File: config.mk
export PLATFORM = ihp-sg13g2
export DESIGN_NAME = reaction_timer
export DESIGN_NICKNAME = d
export VERILOG_FILES = /design/src/rtl/reaction_timer.sv
export SDC_FILE = /design/constraint.sdc
export NUM_CORES = 1
export LEC_CHECK = 0
export BUFFER_PORTS_ARGS = -buffer_cell sg13g2_buf_2
export CORE_AREA = 24 24 147 150
export DETAILED_ROUTE_END_ITERATION = 12
export DIE_AREA = 0 0 171 174
export PLACE_DENSITY = 0.67
export REMOVE_ABC_BUFFERS = 1
export SLEW_MARGIN = 10
export SYNTH_ARGS = -nofsm -noshare
export SYNTH_HDL_FRONTEND = slang
export SYNTH_SLANG_ARGS = --single-unit
File: constraint.sdc
create_clock -name Clock -period 3 [get_ports Clock]
set_input_delay 0.9 -clock Clock [delete_from_list [all_inputs] [get_ports Clock]]
set_output_delay 0.9 -clock Clock [all_outputs]
set_load 0.005 [all_outputs]
File: src/rtl/reaction_timer.sv
// Reaction-time measurement front end: pseudo-random wait, go indicator, millisecond count until press.
// Optional false-start detection is enabled with REACTION_TIMER_FALSE_START_EN.
`timescale 1ns/1ps
module reaction_timer #(
  parameter int TICK_DIV  = 50000,
  parameter int MIN_DELAY = 1000
) (
  input  logic        Clock,
  input  logic        CLR,
  input  logic        Start,
  input  logic        Button,
  output logic [12:0] Time,
  output logic        Load,
  output logic        Go,
  output logic        TooSoon
);

  localparam int            PW        = (TICK_DIV > 1) ? $clog2(TICK_DIV) : 1;
  localparam logic [PW-1:0] TICK_LAST = PW'(TICK_DIV - 1);
  localparam logic [12:0]   TIME_MAX  = 13'h1FFF;

  typedef enum logic [1:0] {S_IDLE, S_WAIT, S_GO, S_DONE} state_t;

  state_t        r_state;
  logic          r_start_d;
  logic          r_button_d;
  logic [15:0]   r_lfsr;
  logic [15:0]   r_delay;
  logic [PW-1:0] r_presc;
  logic [12:0]   r_time;
  logic          r_load;
  logic          r_go;
  logic          r_too_soon;

  logic          w_start_edge;
  logic          w_button_edge;
  logic          w_tick;
  logic          w_lfsr_fb;
  logic          w_false_start;
  logic [12:0]   w_time_inc;
  logic [15:0]   w_delay_init;

  assign w_start_edge  = Start & ~r_start_d;
  assign w_button_edge = Button & ~r_button_d;
  assign w_tick        = (r_presc == TICK_LAST);
  assign w_lfsr_fb     = r_lfsr[15] ^ r_lfsr[13] ^ r_lfsr[12] ^ r_lfsr[10];
  assign w_time_inc    = (r_time == TIME_MAX) ? r_time : r_time + 13'd1;
  assign w_delay_init  = 16'(MIN_DELAY) + {5'b0, r_lfsr[10:0]};

`ifdef REACTION_TIMER_FALSE_START_EN
  assign w_false_start = (r_state == S_WAIT) & w_button_edge;
`else
  assign w_false_start = 1'b0;
`endif

  always_ff @(posedge Clock or posedge CLR) begin
    if (CLR) begin
      r_state    <= S_IDLE;
      r_start_d  <= 1'b0;
      r_button_d <= 1'b0;
      r_lfsr     <= 16'hACE1;
      r_delay    <= '0;
      r_presc    <= '0;
      r_time     <= '0;
      r_load     <= 1'b0;
      r_go       <= 1'b0;
      r_too_soon <= 1'b0;
    end else begin
      r_start_d  <= Start;
      r_button_d <= Button;
      r_lfsr     <= {r_lfsr[14:0], w_lfsr_fb};
      r_presc    <= w_tick ? '0 : r_presc + PW'(1);
      r_load     <= 1'b0;
      // Every state change below also restarts the prescaler so tick phase is relative to state entry.
      case (r_state)
        S_IDLE, S_DONE: begin
          if (w_start_edge) begin
            r_state    <= S_WAIT;
            r_delay    <= w_delay_init;
            r_time     <= '0;
            r_too_soon <= 1'b0;
            r_presc    <= '0;
          end
        end
        S_WAIT: begin
          if (w_false_start) begin
            r_state    <= S_DONE;
            r_time     <= TIME_MAX;
            r_too_soon <= 1'b1;
            r_load     <= 1'b1;
            r_presc    <= '0;
          end else if (w_tick) begin
            if (r_delay == 16'd0) begin
              r_state <= S_GO;
              r_go    <= 1'b1;
              r_presc <= '0;
            end else begin
              r_delay <= r_delay - 16'd1;
            end
          end
        end
        S_GO: begin
          if (w_tick) begin
            r_time <= w_time_inc;
          end
          if (w_button_edge) begin
            r_state <= S_DONE;
            r_go    <= 1'b0;
            r_load  <= 1'b1;
            r_presc <= '0;
          end
        end
        default: r_state <= S_IDLE;
      endcase
    end
  end

  assign Time    = r_time;
  assign Load    = r_load;
  assign Go      = r_go;
  assign TooSoon = r_too_soon;

endmodule

==> flow_summary.toml, run 1 <==
[setup_path]
crit_chain = "buf_2 -> nor2b_1 -> and3_1 -> o21ai_1 -> buf_1 -> nand2b_1 -> a21o_1"
crit_path_top_delay_cell = "and3_1"
path_delay_family = "simple AND/OR/NAND/NOR gates"
r2r_start = "r_presc[2]"
r2r_slack_ns = 1.19
timing.rr.end = "r_delay[7]"
startpoint_type = "primary input"
worstSetupPathType = "primary input to register"
r2r_cells = 7
cp-end-kind = "register"
required_ns = 3.22
cp_num_buf_inv = 2
arrival_ns = 2.05
path_depth = 7
crit_path_max_fanout = 8
crit_path_max_incr_delay_ns = 0.27

[cells_and_area]
final_common_cell = "dfrbpq_1"
n_antenna_cell = 0
drive_above_1_share_pct = 10.5
area_delta_synth_final_pct = 10.4
nNetsFinal = 392
fillers = 875
layout_common_cells = "dfrbpq_1, nor2_1, o21ai_1, inv_1"

[timing]
slew_headroom_pct = 85.8
period_share_pct = 61.0
finalSetupTns_ns = 0
max_freq_ghz = 0.547
maxSlewViolCount = 0
tightest_slew_ns = 0.356
fanout_violations = 1
hold_viol_final = 0
grt_setup_unrepaired = "false"
period_needed_ns = 1.83
clock-skew-final_ns = 0.00335
hold_ws_ns = 0.214
setup_viol = 0

[route]
ant_nets = 0
vias = 2484
drt_wl_total_um = 9380
wl_per_cell_um = 23.5
viasPerCell = 6.23
drc = 0
drt_iter0_markers = 123
drt-pass1-iter-count = 4

[grt]
grt_pass1_vias = 2514
grt_max_degree = 17
grt_pass1_wl_um = 15300
antenna_found_initial = 0
globalRoute.totalOverflow = 0
grtUsageTotal_pct = 4.50

[power_and_ir_drop]
finalPower_mw = 2.57
peakVddDrop_v = 0.00414
p_per_area_nw_per_um2 = 388
leakagePower_nw = 550

[placed_design]
gp_congestion = 0.474
dpl.hpwl_um = 6950
portBuffers = 18

[worst_hold_path]
hp-start = "r_lfsr[1]"
min_to = "r_lfsr[2]"
min_path_cells = 0
hp-class = "register to register"

[yosys]
yosys_warnings = 1
syn_inst = 345
synth-xor-area-share_pct = 7.98
syn_area_um2 = 6000
yosysSeqAreaShare_pct = 54.7
postSynthAreaPerCell_um2 = 17.4
synth_comb_area_leader = "simple AND/OR/NAND/NOR gates"
synth_compound_area_share_pct = 8.88
yosysUniqueCellTypes = 32
synth_mux_area_share_pct = 0.604
ys.flop_type = "dfrbpq_1"
yosys.area_share.simple_pct = 23.9
synth-seq-cells = 67

[floorplan]
core_area_um2 = 14900
die_w_um = 171
taps = 0
pin_count = 20
die_h_um = 174
start_util_pct = 40.4
die-area_um2 = 29800
row_count = 32

[status]
violations = "max-fanout violations"
status = "complete, but fails checks"

[clock_network]
cts_resized = 0
cts_tree = "done"
cts_sinks = 67
cts_buffer_depth = 2
numCtsBuffers = 17
cts_setup_buffers = 0
clk_latency_ns = 0.33
path_clk_slew_ns = 0.04
cts_root_buffer = "buf_4"
cts_hold_buf = 0
htreeDepth = 4

[job]
drv_cap = 0
## synthesized netlist by cell type (3+ instances only)
master / count / area [µm²]
o21ai_1: 36 / 327
nor4_1: 8 / 87.1
or2_1: 4 / 36.3
xor2_1: 22 / 319
nor2_1: 50 / 363
nand3_1: 13 / 118
a21o_1: 4 / 50.8
nor2b_1: 4 / 36.3
nand4_1: 10 / 109
dfrbpq_1: 67 / 3280
nor4_2: 3 / 65.3
a22oi_1: 3 / 32.5
and4_1: 4 / 58.1
or4_1: 4 / 58.1
and2_1: 11 / 99.8
buf_1: 9 / 65.3
a21oi_1: 12 / 109
nand2_1: 22 / 160
inv_1: 16 / 87.1
nand2b_1: 9 / 81.6
nor3_1: 8 / 72.6
xnor2_1: 11 / 160
## worst max-delay path by stage
stage / from / endpoint / slack (ns)
after CTS: Start / r_delay[7] / 1.16
final: Start / r_delay[7] / 1.17
after floorplan: CLR / Go / 0.72
after global placement: Start / r_delay[7] / 0.89
after global routing: r_presc[2] / r_delay[7] / 1.02
after detailed placement: Start / r_delay[7] / 0.81
## metrics by stage
stage,instance area (µm²),utilization (%),setup slack (ns),instances
after floorplan,5860,-,0.721,332
after global placement,6160,41.5,0.893,369
after detailed placement,6160,41.5,0.806,369
after CTS,6630,44.6,1.16,399
after global routing,6630,44.6,1.02,399
final,6630,44.6,1.17,399
## power by group
part / internal [mW] / switching [mW] / total (mW)
clock network: 0.414 / 0.256 / 0.671
registers: 1.42 / 0.103 / 1.52
logic: 0.158 / 0.226 / 0.385
## sequential cells by signal (all words and copies together) (netlist names)
| register | flops |
|---|---|
| r_delay | 16 |
| r_lfsr | 16 |
| r_presc | 16 |
| Time | 13 |
| r_state | 2 |
| Go | 1 |
| Load | 1 |
| r_button_d | 1 |
| r_start_d | 1 |
## worst register-to-register path, stage delays in order (launching register included)
cell,delay [ns]
dfrbpq_1,0.21
and4_1,0.27
nand4_1,0.25
nor3_2,0.32
o21ai_1,0.24
buf_1,0.19
nand2b_1,0.11
a21o_1,0.12
## cell families (layout without fill, tap and decap cells)
kind of cell	count (synthesis)	after routing
simple gates	157	157
mux	2	2
buf+inv	29	83
flops	67	67
compound gates	56	56
xor+xnor	33	33
other cells	1	1
## area by class of cell
type                    count  area, µm²  area share [%]
flip-flops and latches     67       3280            49.5
multi-input cells         248       2490            37.5
clock buffers              17        392            5.91
repair buffers             37        301            4.55
inverters                  16       87.1            1.31
clock inverters            13       70.8            1.07
tie cells                   1       7.26           0.110
## routing by layer
| layer | wire [µm] | vias to the layer above | GRT usage, % | share of wire, % |
|---|---|---|---|---|
| Metal2 | 4660 | 1114 | 10.5 | 50 |
| Metal1 | - | 1325 | - | - |
| Metal3 | 4430 | 45 | 7.71 | 47 |
| Metal5 | 0 | - | 0 | 0 |
| Metal4 | 298 | 0 | 0 | 3.2 |
No activity file was read; power rests on OpenSTA's default activity.
==> run 2: changes to the inputs <==
- PLACE_DENSITY: 0.67 -> 0.69
- clock period: 3 -> 1.5 ns (I/O delays scaled with it)
==> flow_summary.toml, run 2 (synthesized netlist as in run 1, its figures left out) <==
[status]
status = "complete, but fails checks"
violations = "max-fanout violations"

[power_and_ir_drop]
finalPower_mw = 5.20
clockPowerShare_pct = 25.9
peakVddDrop_v = 0.00781
p_seq_share_pct = 58.4
p_per_area_nw_per_um2 = 758
intPower_mw = 4.00
p_sw_mw = 1.20
leakagePower_nw = 535
swShare_pct = 23.0
pwr-share-comb_pct = 15.7

[setup_path]
r2r_start = "r_presc[1]"
startpoint_type = "register"
crit_path_max_incr_delay_ns = 0.22
arrival_ns = 1.59
r2r_slack_ns = 0.12
crit_path_max_fanout = 6
crit_path_top_delay_cell = "dfrbpq_1"
cp-end-kind = "register"
worstSetupPathType = "register to register"
r2r_cells = 7
crit_path_frequent_cell = "nand4_1"
crit_chain = "and4_1 -> buf_1 -> nand4_1 -> nor3_2 -> nand4_1 -> xor2_1 -> nor2_1"
timing.rr.end = "r_presc[15]"
required_ns = 1.71

[grt]
grt_pass1_wl_um = 16500
grt_pass1_vias = 2669
antenna_found_initial = 0
grt_max_degree = 17
globalRoute.totalOverflow = 0
grtUsageTotal_pct = 4.80

[cells_and_area]
reg.largest.list = "r_delay x16, r_lfsr x16, r_presc x16"
nNetsFinal = 415
drive_above_1_share_pct = 13.0
n_antenna_cell = 0
final_common_cell = "dfrbpq_1"
area_delta_synth_final_pct = 14.2
fin_area_um2 = 6860
fillers = 881
layout_common_cells = "dfrbpq_1, nor2_1, o21ai_1, buf_1, inv_1"

[floorplan]
pin_count = 20
core_area_um2 = 14900
start_util_pct = 40.4
taps = 0
die_w_um = 171
die_h_um = 174
row_count = 32
die-area_um2 = 29800

[placed_design]
portBuffers = 18
gp_congestion = 0.478
dp_slack_ns = 0.0291
dpl.hpwl_um = 7410
dpl_cell_area_um2 = 6290

[timing]
max_freq_ghz = 0.724
hold_ws_ns = 0.211
hold_viol_final = 0
setup_viol = 0
finalSetupTns_ns = 0
maxSlewViolCount = 0
fanout_violations = 1
slew_headroom_pct = 90.8
clock-skew-final_ns = 0.00750
tightest_slew_ns = 0.230
period_needed_ns = 1.38
fin_ws_ns = 0.119
period_share_pct = 92.1

[clock_network]
cts_hold_buf = 0
clk_latency_ns = 0.33
cts_tree = "done"
path_clk_slew_ns = 0.03
cts_root_buffer = "buf_4"
cts_sinks = 67
cts_buffer_depth = 2
numCtsBuffers = 17
htreeDepth = 4

[route]
wl_metal4_um = 416
routed.top_layer = "Metal4"
drt-pass1-iter-count = 4
viasPerCell = 6.32
drc = 0
ant_nets = 0
drt_wl_total_um = 10100
wl_metal3_um = 4340
vias = 2668
drt_iter0_markers = 184
wl_metal2_um = 5310
wl_per_cell_um = 23.8

[worst_hold_path]
hp-start = "Start"
min_path_cells = 1
hp-class = "primary input to register"
min_to = "r_start_d"

[job]
drv_cap = 0
-- run 2: cell types whose count changed in the layout (fill, tap and decap cells not counted), sizes merged --
| cell | change |
|---|---|
| buf | +23 |
-- run 2: how the worst max path moves through the flow --
stage | to | from | slack [ns] | cells after the start
2_1_floorplan | Go | CLR | -0.33 | 1
3_3_place_gp | r_presc[10] | Start | 0.07 | 8
3_5_place_dp | r_delay[7] | Start | 0.03 | 7
4_1_cts | r_delay[7] | r_presc[0] | 0.06 | 7
5_1_grt | r_state[0] | r_delay[1] | -0.0008 | 7
6_report | r_presc[15] | r_presc[1] | 0.12 | 7
-- run 2: layout make-up --
cell class | count | area [µm²] | area share [%]
tie cells | 1 | 7.26 | 0.106
inverters | 16 | 87.1 | 1.27
clock inverters | 13 | 70.8 | 1.03
repair buffers | 60 | 501 | 7.30
clock buffers | 17 | 392 | 5.72
flip-flops and latches | 67 | 3280 | 47.9
multi-input cells | 248 | 2520 | 36.7
-- run 2: layer usage --
| layer | vias up | global-route usage, % |
|---|---|---|
| Metal1 | 1376 | - |
| Metal2 | 1224 | 12.0 |
| Metal5 | - | 0 |
| Metal4 | 0 | 0 |
| Metal3 | 68 | 7.65 |
-- run 2: through the flow --
stage,util [%],cells
3_3_place_gp,42.2,383
3_5_place_dp,42.3,384
4_1_cts,45.4,414
5_1_grt,46.1,422
6_report,46.1,422
2_1_floorplan,-,332
-- run 2: what timing repair did --
| action | CTS | global route |
|---|---|---|
| gates resized for setup | 0 | 7 |
| endpoints found under the setup margin | 0 | 13 |
| setup buffers | 0 | 8 |
-- run 2: worst max-delay path, delay by kind of cell (launching register included) --
| family | cells | cell delay (ns) |
|---|---|---|
| xor+xnor | 1 | 0.13 |
| buf+inv | 1 | 0.14 |
| flops | 1 | 0.22 |
| simple gates | 5 | 0.77 |
-- run 2: power by group through the flow --
stage	Sequential (mW)	Combinational (mW)	Clock, mW
2_1_floorplan	3.01	0.548	0
3_3_place_gp	3.04	0.780	0
3_5_place_dp	3.05	0.800	0
4_1_cts	3.03	0.804	1.37
5_1_grt	3.08	0.933	1.45
6_report	3.04	0.817	1.34
==> run 3: changes to the inputs <==
- ABC_AREA: not set -> 1
- CORE_AREA: 24 24 147 150 -> 24 24 148 151
- DIE_AREA: 0 0 171 174 -> 0 0 172 175
==> flow_summary.toml, run 3 <==
[floorplan]
die_w_um = 172
core_area_um2 = 15000
pin_count = 20
row_count = 32
die_h_um = 175
die-area_um2 = 30100
start_util_pct = 41.0
taps = 0

[worst_hold_path]
min_to = "r_lfsr[3]"
min_path_cells = 0
hp-start = "r_lfsr[2]"
hp-class = "register to register"

[clock_network]
path_clk_slew_ns = 0.03
htreeDepth = 4
cts_root_buffer = "buf_4"
numCtsBuffers = 17
cts_tree = "done"
cts_sinks = 67
cts_buffer_depth = 2
clk_latency_ns = 0.33

[route]
drc = 0
wl_per_cell_um = 19.3
drt_wl_total_um = 10200
ant_nets = 0
vias = 3040
drt-pass1-iter-count = 4
drt_iter0_markers = 170
viasPerCell = 5.73

[setup_path]
crit_chain = "nand3_1 -> nor2_2 -> buf_1 -> buf_1 -> buf_1 -> buf_1 -> buf_1 -> buf_1 -> buf_1 -> buf_1 -> buf_1 -> buf_1 -> buf_1 -> inv_1 -> nand2b_1 -> nand3_1 -> o21ai_1"
crit_path_max_incr_delay_ns = 0.18
worstSetupPathType = "register to register"
cp-end-kind = "register"
path_delay_family = "buffers and inverters"
cp_num_buf_inv = 12
timing.rr.end = "Time[4]"
r2r_start = "Time[0]"
r2r_slack_ns = -0.05
r2r_cells = 17
startpoint_type = "register"
crit_path_top_delay_cell = "dfrbpq_1"
arrival_ns = 1.75
required_ns = 1.70
crit_path_frequent_cell = "buf_1"
crit_path_max_fanout = 2

[power_and_ir_drop]
p_seq_share_pct = 63.3
p_per_area_nw_per_um2 = 498
leakagePower_nw = 510
intPower_mw = 3.21
swShare_pct = 14.3
p_sw_mw = 0.534
pwr-share-comb_pct = 1.0
finalPower_mw = 3.74
peakVddDrop_v = 0.00876
clockPowerShare_pct = 35.7

[cells_and_area]
nNetsFinal = 524
fillers = 853
drive_above_1_share_pct = 20.9
finalNonFillerCells = 531
area_delta_synth_final_pct = 22.4
reg.largest.list = "r_delay x16, r_lfsr x16, r_presc x16"
fin_area_um2 = 7520
fin_util_pct = 50.2
final_common_cell = "inv_1"
n_antenna_cell = 0
layout_common_cells = "inv_1, buf_1, dfrbpq_1, nand2_1, nand2_2"

[placed_design]
placedCellCount = 471
gp_congestion = 0.466
dpl_cell_area_um2 = 6600
portBuffers = 18
dpl.hpwl_um = 7170

[timing]
hold_viol_final = 0
fanout_violations = 1
hold_ws_ns = 0.208
period_needed_ns = 1.55
clock-skew-final_ns = 0.00727
maxSlewViolCount = 0
max_freq_ghz = 0.645
slew_headroom_pct = 91.0
grt_setup_unrepaired = "true"
fin_ws_ns = -0.0500
period_share_pct = 103
tightest_slew_ns = 0.227
setup_viol = 27

[yosys]
syn_area_um2 = 6140
yosysSeqAreaShare_pct = 53.4
ys.flop_type = "dfrbpq_1"
yosysUniqueCellTypes = 28
yosysTopAreaCellShare_pct = 53.4
synth-xor-area-share_pct = 1.89
netlist_top_cells_area = "dfrbpq_1, nand2_1, inv_1, nand3_1, nor2_1"
postSynthAreaPerCell_um2 = 15.1
synth_compound_area_share_pct = 7.32
synth_comb_area_leader = "simple AND/OR/NAND/NOR gates"
yosys.area.top_type = "dfrbpq_1"
yosys_warnings = 1
synth_commonest_cells = "nand2_1, dfrbpq_1, inv_1"
synth_mux_area_share_pct = 0
synth.most_common_cell = "nand2_1"
yosys.area_share.simple_pct = 29.0
synth-seq-cells = 67
syn_inst = 408

[grt]
use_metal2_pct = 11.7
grt_max_degree = 17
gr-usage-metal3_pct = 7.28
busiest_layer = "Metal2"
antenna_found_initial = 0
use_metal4_pct = 0
globalRoute.totalOverflow = 0
grtUsageTotal_pct = 4.64
grt_pass1_wl_um = 16300
grt_pass1_vias = 2870

[status]
violations = "max-fanout violations, negative setup slack"
status = "complete, but fails checks"

[job]
drv_cap = 0
## run 3: worst reg2reg max path, stage by stage (launching register included)
cell      delay [ns]
dfrbpq_1        0.18
nand3_1         0.12
nor2_2          0.09
buf_1           0.09
buf_1           0.07
buf_1           0.06
buf_1           0.06
buf_1           0.07
buf_1           0.07
buf_1           0.06
buf_1           0.08
buf_1           0.09
buf_1           0.07
buf_1           0.06
inv_1           0.04
nand2b_1        0.04
nand3_1         0.07
o21ai_1         0.11
## run 3: how the worst max path moves through the flow
stage	cells past startpoint	startpoint	end	slack, ns
after global placement	17	Time[2]	Time[7]	-0.01
after detailed placement	17	Time[2]	Time[11]	-0.07
after global routing	12	r_delay[0]	r_delay[0]	-0.20
after CTS	17	Time[2]	Time[11]	-0.008
final	17	Time[0]	Time[4]	-0.05
after floorplan	1	CLR	Go	-0.33
## run 3: routing by layer
layer   vias up  wire length [µm]
Metal5        -                 0
Metal2     1349              5440
Metal3       93              4250
Metal4        0               534
Metal1     1598                 -
## run 3: area by class of cell
class / count / area, µm² / area share [%]
clock inverter: 13 / 70.8 / 0.941
timing repair buffer: 104 / 918 / 12.2
multi-input combinational: 265 / 2490 / 33.1
inverter: 64 / 352 / 4.68
tie: 1 / 7.26 / 0.0965
clock buffer: 17 / 392 / 5.21
sequential: 67 / 3290 / 43.7
## run 3: repair_timing
item	in CTS	in global routing
pin swaps	1	12
setup buffers	1	30
endpoints found under the setup margin	18	36
hold buffers	0	0
resized for setup	7	43
## run 3: cell families after synthesis
kind of cell | after synthesis
simple gates | 209
flops | 67
compound gates | 48
other cells | 1
xor+xnor | 8
buf+inv | 75
## run 3: stage by stage
step	setup TNS, ns	setup WS, ns
floorplan	-26.86	-0.329
global placement	-0.0648	-0.0125
detailed placement	-0.657	-0.0697
CTS	-0.00779	-0.00779
global route	-4.99	-0.197
finish	-0.276	-0.0500
## run 3: power by group through the flow
stage                     Sequential [mW]  Combinational, mW  Clock, mW
final                                2.37             0.0384       1.33
after global routing                 2.37             0.0438       1.45
after CTS                            2.37             0.0396       1.37
after detailed placement             2.39             0.0397          0
after global placement               2.39             0.0385          0
after floorplan                      2.39             0.0186          0
